==> src/rtl/vga_timing_pkg.sv <==
// rtl/vga_timing_pkg.sv - shared 640x480 raster constants, colour layout and sync polarity
package vga_timing_pkg;

    localparam int CNT_W = 10;

    localparam int DEF_H_ACTIVE = 640;
    localparam int DEF_H_FP     = 16;
    localparam int DEF_H_SYNC   = 96;
    localparam int DEF_H_BP     = 48;
    localparam int DEF_V_ACTIVE = 480;
    localparam int DEF_V_FP     = 10;
    localparam int DEF_V_SYNC   = 2;
    localparam int DEF_V_BP     = 33;

    localparam int DEF_H_TOTAL = DEF_H_ACTIVE + DEF_H_FP + DEF_H_SYNC + DEF_H_BP;
    localparam int DEF_V_TOTAL = DEF_V_ACTIVE + DEF_V_FP + DEF_V_SYNC + DEF_V_BP;

    localparam int COLOR_W = 12;
    localparam int CH_W    = 4;
    localparam int R_LSB   = 8;
    localparam int G_LSB   = 4;
    localparam int B_LSB   = 0;

    localparam logic SYNC_ACTIVE = 1'b0;

    // Delay-line bit order is {active, sync_h, sync_v}; idle means blank with syncs deasserted.
    localparam logic [2:0] DLY_RST = {1'b0, ~SYNC_ACTIVE, ~SYNC_ACTIVE};

    function automatic logic [CH_W-1:0] color_field(input logic [COLOR_W-1:0] c, input int lsb);
        return c[lsb +: CH_W];
    endfunction

    function automatic logic in_window(input logic [CNT_W-1:0] c, input int lo, input int hi);
        return (int'(c) >= lo) && (int'(c) < hi);
    endfunction

endpackage

==> src/rtl/sync_delay_line.sv <==
// rtl/sync_delay_line.sv - fixed-depth shift register with per-bit synchronous reset value
module sync_delay_line #(
    parameter int               DEPTH   = 2,
    parameter int               WIDTH   = 3,
    parameter logic [WIDTH-1:0] RST_VAL = '0
) (
    input  logic             clk,
    input  logic             rst,
    input  logic [WIDTH-1:0] din,
    output logic [WIDTH-1:0] dout
);

    logic [WIDTH-1:0] stages [DEPTH];

    always_ff @(posedge clk) begin
        if (rst) begin
            for (int i = 0; i < DEPTH; i++) begin
                stages[i] <= RST_VAL;
            end
        end else begin
            stages[0] <= din;
            for (int i = 1; i < DEPTH; i++) begin
                stages[i] <= stages[i-1];
            end
        end
    end

    assign dout = stages[DEPTH-1];

endmodule

==> src/rtl/vga_timing_gen.sv <==
// rtl/vga_timing_gen.sv - VGA raster counters, pixel request issue and aligned pin output stage
module vga_timing_gen
    import vga_timing_pkg::*;
#(
    parameter int H_ACTIVE = DEF_H_ACTIVE,
    parameter int H_FP     = DEF_H_FP,
    parameter int H_SYNC   = DEF_H_SYNC,
    parameter int H_BP     = DEF_H_BP,
    parameter int V_ACTIVE = DEF_V_ACTIVE,
    parameter int V_FP     = DEF_V_FP,
    parameter int V_SYNC   = DEF_V_SYNC,
    parameter int V_BP     = DEF_V_BP,
    parameter int PIPE_LAT = 2
) (
    input  logic               clk,
    input  logic               rst,
    input  logic [COLOR_W-1:0] color_in,
    output logic [CNT_W-1:0]   pixel_x,
    output logic [CNT_W-1:0]   pixel_y,
    output logic               pixel_req,
    output logic               frame_start,
    output logic               hsync,
    output logic               vsync,
    output logic [CH_W-1:0]    vga_r,
    output logic [CH_W-1:0]    vga_g,
    output logic [CH_W-1:0]    vga_b
);

    localparam int H_TOTAL  = H_ACTIVE + H_FP + H_SYNC + H_BP;
    localparam int V_TOTAL  = V_ACTIVE + V_FP + V_SYNC + V_BP;
    localparam int HS_START = H_ACTIVE + H_FP;
    localparam int HS_END   = HS_START + H_SYNC;
    localparam int VS_START = V_ACTIVE + V_FP;
    localparam int VS_END   = VS_START + V_SYNC;

    logic [CNT_W-1:0] h_cnt;
    logic [CNT_W-1:0] v_cnt;
    logic             sync_h;
    logic             sync_v;
    logic [2:0]       dly_out;
    logic             active_d;
    logic             sync_h_d;
    logic             sync_v_d;

    always_ff @(posedge clk) begin
        if (rst) begin
            h_cnt <= '0;
            v_cnt <= '0;
        end else if (h_cnt == CNT_W'(H_TOTAL - 1)) begin
            h_cnt <= '0;
            v_cnt <= (v_cnt == CNT_W'(V_TOTAL - 1)) ? '0 : v_cnt + 1'b1;
        end else begin
            h_cnt <= h_cnt + 1'b1;
        end
    end

    // Stage 0: everything the upstream fetch and the sync path need for this coordinate.
    always_ff @(posedge clk) begin
        if (rst) begin
            pixel_x     <= '0;
            pixel_y     <= '0;
            pixel_req   <= 1'b0;
            frame_start <= 1'b0;
            sync_h      <= ~SYNC_ACTIVE;
            sync_v      <= ~SYNC_ACTIVE;
        end else begin
            pixel_x     <= h_cnt;
            pixel_y     <= v_cnt;
            pixel_req   <= in_window(h_cnt, 0, H_ACTIVE) && in_window(v_cnt, 0, V_ACTIVE);
            frame_start <= (h_cnt == '0) && (v_cnt == '0);
            sync_h      <= in_window(h_cnt, HS_START, HS_END) ? SYNC_ACTIVE : ~SYNC_ACTIVE;
            sync_v      <= in_window(v_cnt, VS_START, VS_END) ? SYNC_ACTIVE : ~SYNC_ACTIVE;
        end
    end

    sync_delay_line #(
        .DEPTH   (PIPE_LAT),
        .WIDTH   (3),
        .RST_VAL (DLY_RST)
    ) u_sync_delay_line (
        .clk  (clk),
        .rst  (rst),
        .din  ({pixel_req, sync_h, sync_v}),
        .dout (dly_out)
    );

    assign active_d = dly_out[2];
    assign sync_h_d = dly_out[1];
    assign sync_v_d = dly_out[0];

    // Pin register: colour from upstream is trusted only while the delayed active flag is set.
    always_ff @(posedge clk) begin
        if (rst) begin
            vga_r <= '0;
            vga_g <= '0;
            vga_b <= '0;
            hsync <= ~SYNC_ACTIVE;
            vsync <= ~SYNC_ACTIVE;
        end else begin
            vga_r <= active_d ? color_field(color_in, R_LSB) : '0;
            vga_g <= active_d ? color_field(color_in, G_LSB) : '0;
            vga_b <= active_d ? color_field(color_in, B_LSB) : '0;
            hsync <= sync_h_d;
            vsync <= sync_v_d;
        end
    end

endmodule

==> config.mk <==
export PLATFORM = ihp-sg13g2
export DESIGN_NAME = vga_timing_gen
export DESIGN_NICKNAME = d
export VERILOG_FILES = /design/src/rtl/vga_timing_pkg.sv /design/src/rtl/sync_delay_line.sv /design/src/rtl/vga_timing_gen.sv
export SDC_FILE = /design/constraint.sdc
export NUM_CORES = 1
export LEC_CHECK = 0
export BUFFER_PORTS_ARGS = -buffer_cell sg13g2_buf_4
export CORE_UTILIZATION = 58
export CTS_CLUSTER_DIAMETER = 150
export DETAILED_ROUTE_END_ITERATION = 16
export PLACE_DENSITY = 0.86
export SYNTH_ARGS = -nofsm -noshare
export SYNTH_HDL_FRONTEND = slang
export SYNTH_SLANG_ARGS = --single-unit
==> constraint.sdc <==
create_clock -name clk -period 1.8 [get_ports clk]
set_input_delay 0.36 -clock clk [delete_from_list [all_inputs] [get_ports clk]]
set_output_delay 0.36 -clock clk [all_outputs]
set_load 0.01 [all_outputs]
==> impl_metrics.csv, run 1 <==
group,metric,value,unit
synthesis,synth-compound-area-share,2.33,%
sta,drv_fanout,1,
clocking,cts_buffers,17,
worst_setup_path,cp.required,2.00,ns
worst_setup_path,crit_type,"register to register",
sta,relSlewSlack,85.9,%
floorplanning,die_w,124,um
synthesis,synth_comb_area_leader,"simple AND/OR/NAND/NOR gates",
floorplanning,row_count,23,
clocking,cts_root_buf,"buf_4",
worst_setup_path,end_kind,"register",
sta,fin_skew,0.00882,ns
grt,gr-usage-all-layers,7.01,%
flow_run,maxCapViolations,0,
worst_setup_path,worst_setup_path_start_kind,"register",
placed_design,io_buffers,49,
drt,initialDrtViolationCount,77,
floorplanning,start_util,59.9,%
cells_and_area,final_area,0.00616,mm^2
clocking,clockBufferDepth,2,
outcome,violations,"fanout limit",
hold_path,hold_path.class,"input pin to register",
sta,setup_ws,0.337,ns
hold_path,hold_start,"color_in[2]",
synthesis,synth-xor-area-share,4.42,%
worst_setup_path,arrival,1.66,ns
grt,grt_max_degree,17,
floorplanning,core_area,0.00768,mm^2
worst_setup_path,reg2reg_from,"h_cnt[2]",
clocking,post-cts-setup-buffers,0,
worst_setup_path,worst_path_largest_cell_delay,0.37,ns
placed_design,gp_congestion,0.527,
sta,tightest_slew,0.355,ns
outcome,status,"complete, but fails checks",
floorplanning,dieArea,0.0154,mm^2
clocking,cts_resized,0,
placed_design,dpl_cell_area,0.00577,mm^2
pwr,p_per_area,491,mW/mm^2
grt,antenna_found_initial,0,
synthesis,synth_warnings,1,
sta,rsz0062_at_grt,"no",
sta,max_freq,684,MHz
synthesis,syn_inst,215,
sta,finalCritPeriodShare,81.3,%
drt,drtPass1Iterations,4,
placed_design,place_ws,0.353,ns
worst_setup_path,cp_cell_sequence,"nand4_1, or4_1, buf_1, nor2_1, nand3b_1, a21oi_1",
sta,setup_viol,0,
clocking,cts-htree-levels,4,
synthesis,yosysUniqueCellTypes,25,
drt,viasPerCell,5.00,
cells_and_area,n_antenna_cell,0,
worst_setup_path,critPathLaunch,"h_cnt[2]",
sta,fin_crit,1.46,ns
cells_and_area,mostFrequentLayoutCells,"64 x dfrbpq_1, 64 x tiehi, 50 x buf_4",
pwr,finalPower,3030,uW
grt,overflow,0,
synthesis,synthMuxAreaShare,0.790,%
worst_setup_path,crit_fanout,7,
cells_and_area,fill_cells,293,
clocking,insertion_delay,0.33,ns
synthesis,syn_area_per_cell,21.4,um^2
grt,grt_pass1_vias,1789,
synthesis,synth-simple-area-share,21.7,%
pwr,leakagePower,0.139,uW
floorplanning,die_h,124,um
cells_and_area,nNetsFinal,362,
drt,vias,1731,
synthesis,netlist_area,0.00460,mm^2
drt,drt-total-wl,7270,um
clocking,clkSlewWorstSetupHoldPaths,0.03,ns
floorplanning,io_pins,50,
clocking,clock_sinks,64,
synthesis,synthFlopType,"dfrbpq_1",
synthesis,ys_seq_area_share,68.2,%
cells_and_area,layout-drive-gt1-share,19.9,%
sta,finalSetupTns,0,ns
synthesis,ys_ff_latch,64,
drt,drt-wirelength-per-cell,21.0,um
clocking,tritoncts,"done",
worst_setup_path,cp_slowest_cell,"or4_1",
sta,report.final.slew_viol_count,0,
pwr,max-vdd-ir-drop,0.00589,V
clocking,postCtsHoldBufs,0,
drt,drcViolationCount,0,
cells_and_area,area_delta_synth_final,34.1,%
grt,grt_pass1_wl,11800,um
floorplanning,tap_cells,0,
sta,hold_viol_final,0,
sta,hold_slack,0.177,ns
placed_design,dp_hpwl,5670,um
drt,ant_nets,0,
-- per-layer routing --
layer	vias to the layer above	track usage, %	wire (um)
Metal5	-	0	0
Metal4	0	0	220
Metal3	35	10.3	3020
Metal2	729	18.9	4030
Metal1	967	-	-
-- stage by stage --
stage                     std cells  util (%)
after floorplan                 278         -
after CTS                       346      80.3
after global routing            346      80.3
after global placement          329      75.2
after detailed placement        329      75.2
final                           346      80.3
-- cell families (layout without fill, tap and decap cells) --
| family | after synthesis | after routing |
|---|---|---|
| AND/OR/NAND/NOR | 107 | 107 |
| flip-flops | 64 | 64 |
| buffers and inverters | 16 | 84 |
| XOR/XNOR | 14 | 14 |
| AO/OA/AOI/OAI | 11 | 11 |
| multiplexers | 2 | 2 |
| other | 1 | 64 |
-- synth_stat cells, types with 3 or more instances --
cell	number	area [um^2]
nor4_2	3	65.3
or2_1	8	72.6
buf_1	8	58.1
nand2_1	9	65.3
nor2_1	25	181
or4_1	3	43.5
xnor2_1	10	145
nand4_1	8	87.1
nor2b_1	18	163
a21oi_1	5	45.4
nor4_1	6	65.3
nor3_1	6	54.4
xor2_1	4	58.1
dfrbpq_1	64	3140
inv_1	7	38.1
o21ai_1	4	36.3
nand2b_1	3	27.2
nand3_1	3	27.2
and2_1	13	118
-- sequential cells by signal (all words and copies together), names as in the netlist --
signal                    flops
v_cnt                        10
vga_b                         4
h_cnt                        10
vga_r                         4
sync_v                        1
pixel_x                      10
pixel_y                      10
pixel_req                     1
u_sync_delay_line.stages      6
vga_g                         4
hsync                         1
vsync                         1
sync_h                        1
frame_start                   1
-- layout make-up --
type / instances / area, um^2 / area share (%)
flip-flops and latches: 64 / 3140 / 50.9
multi-input cells: 134 / 1340 / 21.8
inverters: 7 / 38.1 / 0.618
repair buffers: 60 / 791 / 12.8
tie cells: 64 / 464 / 7.54
clock buffers: 17 / 392 / 6.36
-- report_power, final --
| part | switching, uW | internal [uW] |
|---|---|---|
| Sequential | 7.63 | 1920 |
| Combinational | 40.2 | 35.5 |
| Clock | 359 | 667 |
| Total | 407 | 2620 |
-- worst max-delay path: cells and delay by family, from the launching register on --
family / cells / cell delay [ns]
and+or+nand+nor: 4 / 0.86
DFF: 1 / 0.23
buffers and inverters: 1 / 0.15
AOI/OAI and AO/OA: 1 / 0.09
-- path summary, 6_finish.rpt --
| kind | to | slack, ns | cells past startpoint |
|---|---|---|---|
| setup / recovery | v_cnt[9] | 0.34 | 6 |
| hold / removal | vga_b[2] | 0.18 | 2 |
| setup reg to reg | v_cnt[9] | 0.34 | 6 |
| hold reg to reg | u_sync_delay_line.stages[0][5] | 0.25 | 1 |
Power figures use the tool's default switching activity.
==> run 2, diff against run 1 <==
- CORE_UTILIZATION: 58 -> 49
- PLACE_DENSITY: 0.86 -> 0.77
- clock period: 1.8 -> 1.2 ns (I/O delays scaled with it)
==> impl_metrics.csv, run 2 (synthesis gave the netlist of run 1 again) <==
group,metric,value,unit
sta,tightest_slew,0.258,ns
worst_setup_path,path_buf_inv,2,
placed_design,io_buffers,49,
clocking,tritoncts,"done",
sta,finalCritPeriodShare,95.0,%
clocking,clkSlewWorstSetupHoldPaths,0.03,ns
flow_run,maxCapViolations,0,
clocking,cts_root_buf,"buf_4",
drt,drt-total-wl,7360,um
placed_design,gp_congestion,0.476,
cells_and_area,final_area,0.00632,mm^2
cells_and_area,final_cells,364,
cells_and_area,fill_cells,424,
placed_design,place_ws,-0.00765,ns
grt,antenna_found_initial,0,
pwr,max-vdd-ir-drop,0.0126,V
outcome,status,"complete, but fails checks",
worst_setup_path,path_delay_family,"simple AND/OR/NAND/NOR gates",
pwr,p_per_area,720,mW/mm^2
sta,relSlewSlack,89.7,%
hold_path,hold_path.class,"input pin to register",
sta,setup_viol,0,
worst_setup_path,end_kind,"register",
drt,ant_nets,0,
cells_and_area,mostFrequentLayoutCells,"64 x tiehi, 63 x dfrbpq_1, 51 x buf_4",
sta,hold_viol_final,0,
floorplanning,io_pins,50,
cells_and_area,seqCellArea,0.00314,mm^2
floorplanning,core_area,0.00912,mm^2
pwr,leakagePower,0.216,uW
worst_setup_path,cp.required,1.40,ns
drt,drcViolationCount,0,
grt,grt_max_degree,17,
cells_and_area,nNetsFinal,380,
sta,rsz0062_at_grt,"yes",
worst_setup_path,rrSetupSlack,0.06,ns
clocking,clock_sinks,64,
cells_and_area,multi_input_area,0.00136,mm^2
drt,drt-wirelength-per-cell,20.2,um
pwr,finalPower,4550,uW
floorplanning,dieArea,0.0174,mm^2
placed_design,dpl_cell_area,0.00590,mm^2
clocking,insertion_delay,0.33,ns
cells_and_area,layout-drive-gt1-share,20.6,%
floorplanning,tap_cells,0,
worst_setup_path,worst_path_largest_cell_delay,0.22,ns
grt,grt_pass1_vias,1883,
worst_setup_path,crit_fanout,8,
placed_design,dp_hpwl,5810,um
cells_and_area,layout_commonest_cell,"tiehi",
grt,overflow,0,
placed_design,dp_cells,346,
clocking,clockBufferDepth,2,
drt,vias,1789,
sta,drv_fanout,1,
outcome,violations,"fanout limit",
sta,report.final.slew_viol_count,0,
floorplanning,start_util,50.4,%
sta,setup_ws,0.0602,ns
sta,max_freq,877,MHz
cells_and_area,area_delta_synth_final,37.5,%
clocking,postCtsHoldBufs,0,
floorplanning,row_count,25,
floorplanning,die_w,132,um
drt,drtPass1Iterations,4,
clocking,cts_buffers,17,
worst_setup_path,critPathMostFrequentCell,"or4_1",
worst_setup_path,cp_cell_sequence,"nand4_1, or4_1, buf_4, buf_1, or4_1, a21oi_1",
sta,fin_skew,0.00316,ns
worst_setup_path,crit_type,"register to register",
drt,viasPerCell,4.91,
worst_setup_path,arrival,1.34,ns
clocking,cts-htree-levels,4,
drt,initialDrtViolationCount,116,
worst_setup_path,worst_setup_path_start_kind,"register",
grt,grt_pass1_wl,11900,um
floorplanning,die_h,132,um
worst_setup_path,cp_slowest_cell,"or4_1",
cells_and_area,n_antenna_cell,0,
sta,fin_crit,1.14,ns
grt,gr-usage-all-layers,6.42,%
-- run 2: cell types whose count changed in the layout (fill, tap and decap cells not counted), sizes merged --
cell	previous run	this run
buf	77	95
-- run 2: report_power, final --
group / switching (uW) / internal (uW)
clock network: 544 / 1000
logic: 66.5 / 55.6
registers: 6.34 / 2880
-- run 2: layout make-up --
class | instances | share of cell area (%)
tie | 64 | 7.35
sequential | 64 | 49.6
clock buffer | 17 | 6.20
timing repair buffer | 78 | 14.8
multi-input combinational | 134 | 21.5
inverter | 7 | 0.603
-- run 2: worst paths after layout --
| kind | from | cells past startpoint | endpoint |
|---|---|---|---|
| setup reg to reg | h_cnt[2] | 6 | v_cnt[3] |
| hold / removal | color_in[8] | 2 | vga_r[0] |
| hold reg to reg | u_sync_delay_line.stages[0][2] | 1 | u_sync_delay_line.stages[0][5] |
| setup / recovery | h_cnt[2] | 6 | v_cnt[3] |
-- run 2: repair_timing --
action	CTS	global route
pin swaps	0	3
setup endpoints to repair	3	9
setup buffers	0	1
gates resized for setup	1	4
-- run 2: routing by layer --
metal / vias to the layer above / wire length (um) / GRT usage, % / share of wire, %
Metal5: - / 0 / 0 / 0
Metal4: 0 / 123 / 0.0271 / 1.7
Metal3: 33 / 3250 / 9.82 / 44
Metal2: 755 / 3990 / 16.7 / 54
Metal1: 1001 / - / - / -
-- run 2: through the flow --
step                      utilization, %  TNS [ns]  hold WS, ns
after global routing                69.3    -0.176       0.0258
after global placement              64.7         0        0.249
after floorplan                        -         0        0.246
final                               69.3         0       0.0564
after CTS                           69.2         0       0.0379
after detailed placement            64.7  -0.00765        0.260
==> run 3, diff against run 2 <==
- CAP_MARGIN: not set -> 0
- REMOVE_ABC_BUFFERS: not set -> 1
==> impl_metrics.csv, run 3 (synthesis gave the netlist of run 1 again) <==
group,metric,value,unit
drt,initialDrtViolationCount,105,
grt,grt_max_degree,17,
drt,drt-total-wl,7140,um
cells_and_area,nNetsFinal,379,
cells_and_area,area_delta_synth_final,37.5,%
pwr,combPwrFrac,2.7,%
pwr,power.share.clock,33.9,%
drt,drcViolationCount,0,
drt,drtPass1Iterations,4,
drt,metal4_length,98,um
grt,busiest_layer,"Metal2",
floorplanning,tap_cells,0,
drt,drt-wirelength-per-cell,19.7,um
clocking,clkSlewWorstSetupHoldPaths,0.03,ns
cells_and_area,mostFrequentLayoutCells,"64 x dfrbpq_1, 64 x tiehi, 51 x buf_4",
hold_path,hold_path.class,"input pin to register",
worst_setup_path,cp.required,1.40,ns
sta,finalCritPeriodShare,94.4,%
grt,antenna_found_initial,0,
floorplanning,die_h,132,um
clocking,clock_sinks,64,
pwr,p_sw,616,uW
sta,fin_skew,0.00226,ns
cells_and_area,seqCellArea,0.00314,mm^2
drt,viasPerCell,4.69,
clocking,cts_root_buf,"buf_4",
cells_and_area,multi_input_area,0.00137,mm^2
cells_and_area,layout-drive-gt1-share,20.1,%
worst_setup_path,worst_path_largest_cell_delay,0.25,ns
sta,fin_crit,1.13,ns
placed_design,io_buffers,49,
worst_setup_path,cp_cell_sequence,"inv_1, or4_1, buf_4, nor2_1, nand3b_1, a21oi_1",
clocking,clockBufferDepth,2,
grt,gr-usage-all-layers,6.12,%
grt,overflow,0,
clocking,insertion_delay,0.33,ns
floorplanning,start_util,50.4,%
pwr,p_int,3940,uW
worst_setup_path,cp_slowest_cell,"or4_1",
sta,finalSetupTns,0,ns
outcome,violations,"fanout limit",
grt,use_metal4,0.190,%
placed_design,dp_hpwl,5530,um
pwr,max-vdd-ir-drop,0.00393,V
floorplanning,row_count,25,
sta,hold_slack,0.0582,ns
cells_and_area,final_area,0.00632,mm^2
floorplanning,dieArea,0.0174,mm^2
pwr,seq_power_share,63.4,%
grt,grt_pass1_vias,1775,
drt,route.metal3.wl,2910,um
flow_run,maxCapViolations,0,
sta,drv_fanout,1,
worst_setup_path,arrival,1.33,ns
outcome,status,"complete, but fails checks",
drt,ant_nets,0,
sta,max_freq,883,MHz
sta,report.final.slew_viol_count,0,
sta,hold_viol_final,0,
floorplanning,die_w,132,um
floorplanning,core_area,0.00912,mm^2
clocking,cts-htree-levels,4,
sta,relSlewSlack,89.5,%
drt,vias,1704,
placed_design,gp_congestion,0.458,
cells_and_area,fill_cells,430,
drt,wl_metal2,4130,um
pwr,swShare,13.5,%
floorplanning,io_pins,50,
worst_setup_path,end_kind,"register",
placed_design,dpl_cell_area,0.00589,mm^2
pwr,leakagePower,0.214,uW
sta,setup_viol,0,
worst_setup_path,crit_type,"register to register",
grt,grt_pass1_wl,11400,um
grt,gr-usage-metal2,16.3,%
worst_setup_path,worst_setup_path_start_kind,"register",
clocking,tritoncts,"done",
grt,metal3_usage,8.94,%
pwr,p_per_area,720,mW/mm^2
clocking,cts_buffers,17,
cells_and_area,n_antenna_cell,0,
sta,tightest_slew,0.264,ns
worst_setup_path,crit_fanout,8,
## run 3: changes by cell type in the layout (fill, tap and decap cells not counted), sizes merged
cell  delta
buf      -1
## run 3: final cells by class
class / instances / share of cell area [%]
multi-input combinational: 134 / 21.6
sequential: 64 / 49.6
inverter: 7 / 0.603
clock buffer: 17 / 6.20
timing repair buffer: 77 / 14.6
tie: 64 / 7.35
## run 3: worst max-delay path: cells and delay by family (launching register included)
| kind | cells | cell delay, ns |
|---|---|---|
| AND/OR/NAND/NOR | 3 | 0.49 |
| buffers and inverters | 2 | 0.23 |
| flip-flops | 1 | 0.20 |
| AO/OA/AOI/OAI | 1 | 0.09 |
## run 3: worst paths after layout
path,slack [ns],to,startpoint,depth (start not counted)
worst max-delay path,0.07,v_cnt[9],h_cnt[4],6
worst min-delay path,0.06,vga_r[1],color_in[9],2
worst max register to register,0.07,v_cnt[9],h_cnt[4],6
worst min register to register,0.27,u_sync_delay_line.stages[0][5],u_sync_delay_line.stages[0][2],1
## run 3: metal layers
layer,share of wire [%],vias to the layer above
Metal5,0,-
Metal4,1.4,0
Metal3,41,19
Metal2,58,683
Metal1,-,1002
## run 3: power groups by stage
stage | sequential, uW | combinational, uW | clock (uW)
4_1_cts | 2880 | 121 | 1580
5_1_grt | 2880 | 138 | 1680
3_5_place_dp | 2910 | 120 | 0
3_3_place_gp | 2910 | 118 | 0
2_1_floorplan | 2920 | 41.3 | 0
6_report | 2880 | 122 | 1540
## run 3: repair_timing
action | in CTS | in global routing
endpoints found under the setup margin | 1 | 9
hold buffers | 0 | 0
setup buffers | 0 | 1
pin swaps | 0 | 2
resized for setup | 1 | 3
## run 3: metrics by stage
stage | worst slack [ns] | total power [uW] | cells | utilization [%]
2_1_floorplan | -0.0392 | 2960 | 269 | -
3_3_place_gp | 0.0949 | 3030 | 345 | 64.6
3_5_place_dp | 0.0130 | 3030 | 345 | 64.6
4_1_cts | 0.0395 | 4580 | 362 | 69.0
5_1_grt | -0.0172 | 4700 | 363 | 69.3
6_report | 0.0678 | 4550 | 363 | 69.3
